===== config.mk =====
export PLATFORM = ihp-sg13g2
export DESIGN_NAME = alu_core_flat
export DESIGN_NICKNAME = d
export VERILOG_FILES = /design/src/rtl/alu_if.sv /design/src/rtl/alu_core.sv /design/src/flat_wrapper.sv
export SDC_FILE = /design/constraint.sdc
export NUM_CORES = 2
export LEC_CHECK = 0
export ABC_AREA = 0
export BUFFER_PORTS_ARGS = -buffer_cell sg13g2_buf_1
export CAP_MARGIN = 5
export CORE_UTILIZATION = 37
export DETAILED_ROUTE_END_ITERATION = 8
export GPL_TIMING_DRIVEN = 0
export MAX_ROUTING_LAYER = Metal4
export PLACE_DENSITY_LB_ADDON = 0.1
export REMOVE_ABC_BUFFERS = 1
export SYNTH_ARGS = -nofsm -noshare
export SYNTH_HDL_FRONTEND = slang
export SYNTH_SLANG_ARGS = --single-unit

===== constraint.sdc =====
create_clock -name clk -period 10.2 [get_ports clk]
set_input_delay 0.51 -clock clk [delete_from_list [all_inputs] [get_ports clk]]
set_output_delay 0.51 -clock clk [all_outputs]
set_load 0.02 [all_outputs]

===== src/rtl/alu_if.sv =====
// ALU operation/result bus. The core is the slave; the operand source is the master.
//
// Handshake: an operation (A, B, Opcode) transfers on a rising clk edge where
// in_valid=1 and in_ready=1. An in_valid seen while in_ready=0 is dropped, not
// held or queued. Each result appears with a one-cycle out_valid pulse that has
// no back-pressure. Result and Error hold their values until the next pulse.
interface alu_if #(
  parameter int WIDTH = 32
) ();
  logic [WIDTH-1:0] A;
  logic [WIDTH-1:0] B;
  logic [2:0]       Opcode;
  logic             in_valid;
  logic             in_ready;
  logic [WIDTH-1:0] Result;
  logic             Error;
  logic             out_valid;
  logic             dbg_state;  // 1 while the divider FSM is in DIV_BUSY

  modport master (
    output A, B, Opcode, in_valid,
    input  in_ready, Result, Error, out_valid, dbg_state
  );

  modport slave (
    input  A, B, Opcode, in_valid,
    output in_ready, Result, Error, out_valid, dbg_state
  );
endinterface


===== src/rtl/alu_core.sv =====
// Single-issue ALU. Non-DIV operations and DIV special cases take one extra
// cycle: operands are captured at accept, and the result is registered on the
// next edge. A regular DIV runs a restoring divider for WIDTH cycles on operand
// magnitudes. The core fixes the sign afterwards.
module alu_core #(
  parameter int WIDTH = 32
) (
  input  logic clk,
  input  logic rst,
  alu_if.slave bus
);
  localparam int SW = $clog2(WIDTH);
  localparam logic [WIDTH-1:0] MIN_VAL = {1'b1, {(WIDTH-1){1'b0}}};
  localparam logic [2:0] OP_ADD = 3'd0, OP_SUB = 3'd1, OP_AND = 3'd2, OP_OR = 3'd3,
                         OP_XOR = 3'd4, OP_SLL = 3'd5, OP_MUL = 3'd6, OP_DIV = 3'd7;

  typedef enum logic {IDLE = 1'b0, DIV_BUSY = 1'b1} state_t;

  state_t state, state_nxt;
  logic run;
  logic accept, div_special, start_div, last_iter;
  logic [WIDTH-1:0] a_q, b_q;
  logic [2:0] op_q;
  logic pend, div_done, neg_q;
  logic [WIDTH-1:0] rem, quo, dvsr, rem_nxt, quo_nxt;
  logic [WIDTH:0] trial, trial_sub;
  logic [SW-1:0] cnt;
  logic [WIDTH-1:0] sum, diff, alu_res, quot_signed;
  logic [2*WIDTH-1:0] prod;
  logic alu_err;

  // Reset release is retimed by one flop so that the first accept happens on the second edge
  always_ff @(posedge clk or negedge rst) begin
    if (!rst) run <= 1'b0;
    else      run <= 1'b1;
  end

  assign accept      = bus.in_valid && (state == IDLE) && run;
  assign div_special = (bus.B == '0) || ((bus.A == MIN_VAL) && (bus.B == '1));
  assign start_div   = accept && (bus.Opcode == OP_DIV) && !div_special;
  assign last_iter   = (state == DIV_BUSY) && (cnt == SW'(WIDTH - 1));

  assign bus.in_ready  = (state == IDLE);
  assign bus.dbg_state = (state == DIV_BUSY);

  // FSM state register
  always_ff @(posedge clk or negedge rst) begin
    if (!rst) state <= IDLE;
    else      state <= state_nxt;
  end

  // FSM next state: only a regular DIV leaves IDLE, and it returns after WIDTH iterations
  always_comb begin
    state_nxt = state;
    case (state)
      IDLE:     if (start_div) state_nxt = DIV_BUSY;
      DIV_BUSY: if (last_iter) state_nxt = IDLE;
      default:  state_nxt = IDLE;
    endcase
  end

  // Operand capture for single-cycle operations; pend marks a result due on the next edge
  always_ff @(posedge clk or negedge rst) begin
    if (!rst) begin
      a_q  <= '0;
      b_q  <= '0;
      op_q <= OP_ADD;
      pend <= 1'b0;
    end else begin
      pend <= accept && !start_div;
      if (accept) begin
        a_q  <= bus.A;
        b_q  <= bus.B;
        op_q <= bus.Opcode;
      end
    end
  end

  // One restoring step: shift the next dividend bit into the remainder, then subtract if it fits
  assign trial     = {rem, quo[WIDTH-1]};
  assign trial_sub = trial - {1'b0, dvsr};
  assign rem_nxt   = trial_sub[WIDTH] ? trial[WIDTH-1:0] : trial_sub[WIDTH-1:0];
  assign quo_nxt   = {quo[WIDTH-2:0], ~trial_sub[WIDTH]};

  // Divider datapath: magnitudes are loaded at accept and iterated once per busy cycle
  always_ff @(posedge clk or negedge rst) begin
    if (!rst) begin
      rem      <= '0;
      quo      <= '0;
      dvsr     <= '0;
      cnt      <= '0;
      neg_q    <= 1'b0;
      div_done <= 1'b0;
    end else begin
      div_done <= last_iter;
      if (start_div) begin
        rem   <= '0;
        quo   <= bus.A[WIDTH-1] ? -bus.A : bus.A;
        dvsr  <= bus.B[WIDTH-1] ? -bus.B : bus.B;
        cnt   <= '0;
        neg_q <= bus.A[WIDTH-1] ^ bus.B[WIDTH-1];
      end else if (state == DIV_BUSY) begin
        rem <= rem_nxt;
        quo <= quo_nxt;
        cnt <= cnt + 1'b1;
      end
    end
  end

  assign quot_signed = neg_q ? -quo : quo;
  assign sum  = a_q + b_q;
  assign diff = a_q - b_q;
  assign prod = {{WIDTH{a_q[WIDTH-1]}}, a_q} * {{WIDTH{b_q[WIDTH-1]}}, b_q};

  // Single-cycle result and error flag; DIV reaches this path only as a special case
  always_comb begin
    alu_res = '0;
    alu_err = 1'b0;
    case (op_q)
      OP_ADD: begin
        alu_res = sum;
        alu_err = (a_q[WIDTH-1] == b_q[WIDTH-1]) && (sum[WIDTH-1] != a_q[WIDTH-1]);
      end
      OP_SUB: begin
        alu_res = diff;
        alu_err = (a_q[WIDTH-1] != b_q[WIDTH-1]) && (diff[WIDTH-1] != a_q[WIDTH-1]);
      end
      OP_AND: alu_res = a_q & b_q;
      OP_OR:  alu_res = a_q | b_q;
      OP_XOR: alu_res = a_q ^ b_q;
      OP_SLL: alu_res = a_q << b_q[SW-1:0];
      OP_MUL: begin
        alu_res = prod[WIDTH-1:0];
        alu_err = !((&prod[2*WIDTH-1:WIDTH-1]) || !(|prod[2*WIDTH-1:WIDTH-1]));
      end
      OP_DIV: begin
        alu_res = (b_q == '0) ? '1 : MIN_VAL;
        alu_err = 1'b1;
      end
      default: ;
    endcase
  end

  // Output registers: Result/Error load only alongside an out_valid pulse and hold otherwise
  always_ff @(posedge clk or negedge rst) begin
    if (!rst) begin
      bus.Result    <= '0;
      bus.Error     <= 1'b0;
      bus.out_valid <= 1'b0;
    end else begin
      bus.out_valid <= pend || div_done;
      if (pend) begin
        bus.Result <= alu_res;
        bus.Error  <= alu_err;
      end else if (div_done) begin
        bus.Result <= quot_signed;
        bus.Error  <= 1'b0;
      end
    end
  end
endmodule


===== src/flat_wrapper.sv =====
// flat-port wrapper written by rule: the top's interface ports become plain ports
module alu_core_flat 
#(
  parameter int WIDTH = 32
)
  (clk, rst, bus_A, bus_B, bus_Opcode, bus_in_valid, bus_in_ready, bus_Result, bus_Error, bus_out_valid, bus_dbg_state);
  alu_if #(.WIDTH(WIDTH)) bus_i ();
  input  logic clk;
  input  logic rst;
  input wire logic [$bits(bus_i.A)-1:0] bus_A;
  input wire logic [$bits(bus_i.B)-1:0] bus_B;
  input wire logic [$bits(bus_i.Opcode)-1:0] bus_Opcode;
  input wire logic [$bits(bus_i.in_valid)-1:0] bus_in_valid;
  output wire logic [$bits(bus_i.in_ready)-1:0] bus_in_ready;
  output wire logic [$bits(bus_i.Result)-1:0] bus_Result;
  output wire logic [$bits(bus_i.Error)-1:0] bus_Error;
  output wire logic [$bits(bus_i.out_valid)-1:0] bus_out_valid;
  output wire logic [$bits(bus_i.dbg_state)-1:0] bus_dbg_state;
  assign bus_i.A = bus_A;
  assign bus_i.B = bus_B;
  assign bus_i.Opcode = bus_Opcode;
  assign bus_i.in_valid = bus_in_valid;
  assign bus_in_ready = bus_i.in_ready;
  assign bus_Result = bus_i.Result;
  assign bus_Error = bus_i.Error;
  assign bus_out_valid = bus_i.out_valid;
  assign bus_dbg_state = bus_i.dbg_state;
  alu_core #(.WIDTH(WIDTH)) u_core (.clk(clk), .rst(rst), .bus(bus_i));
endmodule

# Word-level counts from Yosys, hierarchy flattened
# Cells that the tools add are included.
[classes] n_addsub=7 mul=1 eq_ne=15 n_shift=1 n_mux=20 n_bitwise=6 n_reduce_logical=23
[op_table] operator="$mux W32" n=10
[op_table] operator="$pmux W32 S8" n=1
[op_table] operator="$neg A32 Y32" n=3
[op_table] operator="$eq A32 B32 Y1 const B" n=2
[op_table] operator="$logic_not A32 Y1" n=2
[op_table] operator="$mul A32 B32 Y64" n=1
[op_table] operator="$reduce_and A33 Y1" n=1
[op_table] operator="$reduce_or A33 Y1" n=1
[op_table] operator="$sub A33 B32 Y33" n=1
[op_table] operator="$add A32 B32 Y32" n=1
[op_table] operator="$and A32 B32 Y32" n=1
[op_table] operator="$or A32 B32 Y32" n=1
[op_table] operator="$shl A32 B5 Y32" n=1
[op_table] operator="$sub A32 B32 Y32" n=1
[op_table] operator="$xor A32 B32 Y32" n=1
[op_table] operator="$mux W31" n=1
[op_table] operator="$eq A3 B3 Y1 const B" n=5
[op_table] operator="$mux W5" n=2
[op_table] operator="$logic_and A1 B1 Y1" n=9
[op_table] operator="$eq A3 B2 Y1 const B" n=2
[op_table] operator="$add A5 B1 Y5 const B" n=1
[op_table] operator="$eq A5 B5 Y1 const B" n=1
[op_table] operator="$logic_not A1 Y1" n=4
[op_table] operator="$mux W1" n=4
[op_table] operator="10 further kinds" n=16
[word_totals] register_bits=207 input_bits=70 out_inout_bits=36 elab_cells=88

# Depth between registers and ports, before layout
[logic_depth] depth_word=7 mapped_depth=53 mapped_depth_nobuf=36

# Least setup slack after synthesis
# No wires, ideal clock.
[synth_path] path_type="register -> register" startpoint="reg u_core.a_q[4]" endpoint="reg u_core.bus.Error (netlist name)" setup_ns=0.117 t_arrival_ns=5.350 required_time_ns=10.083 slack_ns=4.733 path_stages_with_launch=51 n_path_buf=14 period_less_slack_ns=5.467 cell_sequence="dfrbpq_1 -> buf_16 -> nand2_1 -> xnor2_1 -> xnor2_1 -> mux2_1 -> or3_1 -> buf_2 -> a21o_1 -> buf_1 -> and4_1 -> buf_1 -> or3_1 -> buf_1 -> a21o_1 -> nand4_1 -> buf_2 -> a21o_1 -> [15 not listed] -> a22oi_1 -> buf_4 -> o21ai_1 -> a22oi_1 -> buf_4 -> o21ai_1 -> a221oi_1 -> buf_4 -> a21oi_2 -> o21ai_1 -> buf_4 -> a221oi_1 -> or3_1 -> a221oi_1 -> o21ai_1 -> xnor2_1 -> mux2_1 -> and2_1"
[synth_via] elab_chain_cells=7 elab_cells_between_ends=14 cone_classes="add/sub (2); mul (1); eq/ne (2); mux (2); reduce/logical (7)"
[synth_rtl] item="start: declaration" line_no="alu_core.sv:22" source="logic [WIDTH-1:0] a_q, b_q;"
[synth_rtl] item="start signal: assignment" line_no="alu_core.sv:72" source="a_q <= bus.A;"
[synth_rtl] item="$mul A32 B32 Y64" line_no="alu_core.sv:113" source="assign prod = {{WIDTH{a_q[WIDTH-1]}}, a_q} * {{WIDTH{b_q[WIDTH-1]}}, b_q};"
[synth_rtl] item="$reduce_or A33 Y1" line_no="alu_core.sv:134" source="alu_err = !((&prod[2*WIDTH-1:WIDTH-1]) || !(|prod[2*WIDTH-1:WIDTH-1]));"
[synth_rtl] item="$logic_not A1 Y1" line_no="alu_core.sv:134"
[synth_rtl] item="$logic_or A1 B1 Y1" line_no="alu_core.sv:134"
[synth_rtl] item="$logic_not A1 Y1" line_no="alu_core.sv:134"
[synth_rtl] item="$pmux W1 S4 (*)" line_no="alu_core.sv:119" source="case (op_q)"
[synth_rtl] item="$mux W1 (*)" line_no="alu_core.sv:152" source="if (pend) begin"
# Mark *: on every way between the ends. The rest lies on a longest branch, timed or not.
# A chain may end at the register's enable or synchronous reset.

# Worst setup path after layout
[layout_path] startpoint="reg u_core.b_q[6]" endpoint="reg u_core.bus.Error (netlist name)"
[layout_via] elab_chain_cells=7 elab_cells_between_ends=14 cone_classes="add/sub (2); mul (1); eq/ne (2); mux (2); reduce/logical (7)"
[layout_rtl] item="start: declaration" line_no="alu_core.sv:22"
[layout_rtl] item="start signal: assignment" line_no="alu_core.sv:73" source="b_q <= bus.B;"
[layout_rtl] item="$mul A32 B32 Y64" line_no="alu_core.sv:113"
[layout_rtl] item="$reduce_or A33 Y1" line_no="alu_core.sv:134"
[layout_rtl] item="$logic_not A1 Y1" line_no="alu_core.sv:134"
[layout_rtl] item="$logic_or A1 B1 Y1" line_no="alu_core.sv:134"
[layout_rtl] item="$logic_not A1 Y1" line_no="alu_core.sv:134"
[layout_rtl] item="$pmux W1 S4 (*)" line_no="alu_core.sv:119"
[layout_rtl] item="$mux W1 (*)" line_no="alu_core.sv:152"
# Marked as above.

==> results.toml <==
[floorplan]
die_area_um2 = 420000
taps = 0
initial_core_util = 0.373
ios = 106
coreArea_um2 = 373000
die_height_um = 648
die_w_um = 648
placementRows = 161

[critical_path]
r2r_cells = 42
worstPathMaxFanout = 8
crit_arrival_ns = 9.46
crit_path_end_kind = "register"
crit_required_ns = 10.35
slowest_stage = "nor4_1"
cpPeakStageDelay_ns = 0.44
start_kind = "register"
critPathKind = "register to register"

[clock_tree]
cts_tree = "built"
clk_latency_ns = 0.27
clock-sinks = 207
cts_made_buffers = 31
cts_hold_buffers = 0
postCtsSetupBuffers = 0
cts-root-buf = "buf_16"
cts_buffer_depth = 3
clk_pin_slew_worst_paths_ns = 0.03
cts.htree.levels = 2

[drt]
wire_per_inst_um = 38.9
metal4_wirelength_um = 38700
via_per_inst = 7.08
wl_um = 464000
vias = 84500
drt_iter0_drc = 6974
ant_nets = 0
route.detailed.drc = 0
first_pass_iters = 5
wl_metal2_um = 211000
metal3_length_um = 214000

[timing]
maxSlewViolCount = 0
grt_setup_unrepaired = "false"
max_freq_mhz = 107
drv_fanout = 1
hold_violations = 0
worst_slew_pin_slew_ns = 0.915
max_slew_margin = 0.635
setup_viol = 0
finalCritPeriodShare = 0.912
layout_min_cycle_time_ns = 9.30
fin_skew_ns = 0.0127

[grt]
grtUsageTotal = 0.187
overflow = 0
grt_pass1_vias = 78600
grt_pass1_wl_um = 648000
grt_max_degree = 9
antenna_found_initial = 29

[synth]
synthFlopType = "dfrbpq_1"
yosysWarningCount = 1
syn_area_um2 = 139000
netlist_instances = 12500
synth_cell_types = 40
synth-seq-cells = 207
seq_area_frac_synth = 0.0729
syn_area_per_cell_um2 = 11.2

[final_layout]
fillers = 25600
fin_area_um2 = 129000
layout_commonest_cell = "nand2_1"
multi_input_area_um2 = 107000
drive_gt1_frac = 0.00906
layout.cells.non_filler = 11900
regArea_um2 = 10100
final_cell_mix = "nand2_1, xnor2_1, o21ai_1"
area_growth_pct = -7.30
final_nets = 12000

[min_path]
hp-class = "register to register"
min_path_cells = 2

[placement]
io_buffers = 105
place_area_um2 = 127000
place_congestion = 0.641
dp_hpwl_um = 400000
dp_cells = 11900

[run_status]
status = "complete, but fails checks"
violations = "fanout limit"

[run]
maxCapViolCount = 0
## layer usage
layer / up-vias / part of all wire / track usage
Metal2: 40500 / 0.46 / 0.312
Metal1: 40200 / - / -
Metal5: - / 0 / -
Metal3: 3859 / 0.46 / 0.227
Metal4: 0 / 0.083 / 0.0112
## state kept, by name, indices dropped and copies added, names as in the netlist, 3 cells and up
register / cells
u_core.bus.Result: 32
u_core.cnt: 5
u_core.a_q: 32
u_core.dvsr: 32
u_core.rem: 32
u_core.quo: 32
u_core.b_q: 32
u_core.op_q: 3
## critical path: cells and delay by family, from the launching register on
kind	cells	cell delay (ns)
AOI/OAI and AO/OA	11	2.21
xor gates and xnor gates	8	1.57
buffers and inverters	6	1.92
DFF	1	0.16
muxes	1	0.31
and+or+nand+nor	16	3.01
## cell families (layout without fill, tap and decap cells)
family / Yosys count / count (layout) / synth area share
AO/OA/AOI/OAI: 2955 / 2955 / 0.213
flip-flops: 207 / 207 / 0.0729
multiplexers: 186 / 186 / 0.0243
AND/OR/NAND/NOR: 4780 / 4780 / 0.292
other: 1 / 7 / 0.0000522
XOR/XNOR: 2315 / 2315 / 0.242
buffers and inverters: 2011 / 1482 / 0.156
## area by class of cell
class / count / share of cell area
inverters: 279 / 0.0120
repair buffers: 1169 / 0.0658
clock buffers: 33 / 0.0116
clock inverters: 1 / 0.0000422
flip-flops and latches: 207 / 0.0786
diodes: 6 / 0.000253
multi-input cells: 10200 / 0.832
tie cells: 1 / 0.0000563
## repair_timing
action / CTS / global route
setup endpoints to repair: 0 / 1
gates resized for setup: 0 / 1
hold endpoints to repair: 0 / 0
## worst paths after layout
path	start	to	slack (ns)
max	u_core.b_q[6]	u_core.bus.Error	0.90
min	u_core.dvsr[17]	u_core.dvsr[17]	0.32
max reg2reg	u_core.b_q[6]	u_core.bus.Error	0.90
min reg2reg	u_core.dvsr[17]	u_core.dvsr[17]	0.32
max in group asynchronous	rst	u_core.b_q[25]	8.58
min in group asynchronous	rst	u_core.dvsr[31]	0.94
## cells in the mapped netlist, drive strengths merged (223+ instances only)
master     n  area [um2]
a21o     307        3900
a21oi    807        7430
a22oi    386        4190
and2     291        2640
buf     1732       20200
inv      279        1540
nand2   1899       13800
nand2b   294        2670
nand3    286        2590
nand4    296        3220
nor2     734        5350
nor3     223        2070
o21ai   1293       11700
xnor2   1721       25000
xor2     594        8620
## per-stage QoR
step	setup WS [ns]	utilization	hold WS [ns]	TNS, ns
2_1_floorplan	2.40	-	0.286	0
3_3_place_gp	-2.43	0.321	0.300	-156.39
3_5_place_dp	0.751	0.342	0.300	0
4_1_cts	0.727	0.346	0.315	0
5_1_grt	0.0913	0.346	0.331	0
6_report	0.895	0.346	0.321	0
Power is not shown: default switching activity piles up to over one toggle a cycle in this logic, so the estimate is an artifact.
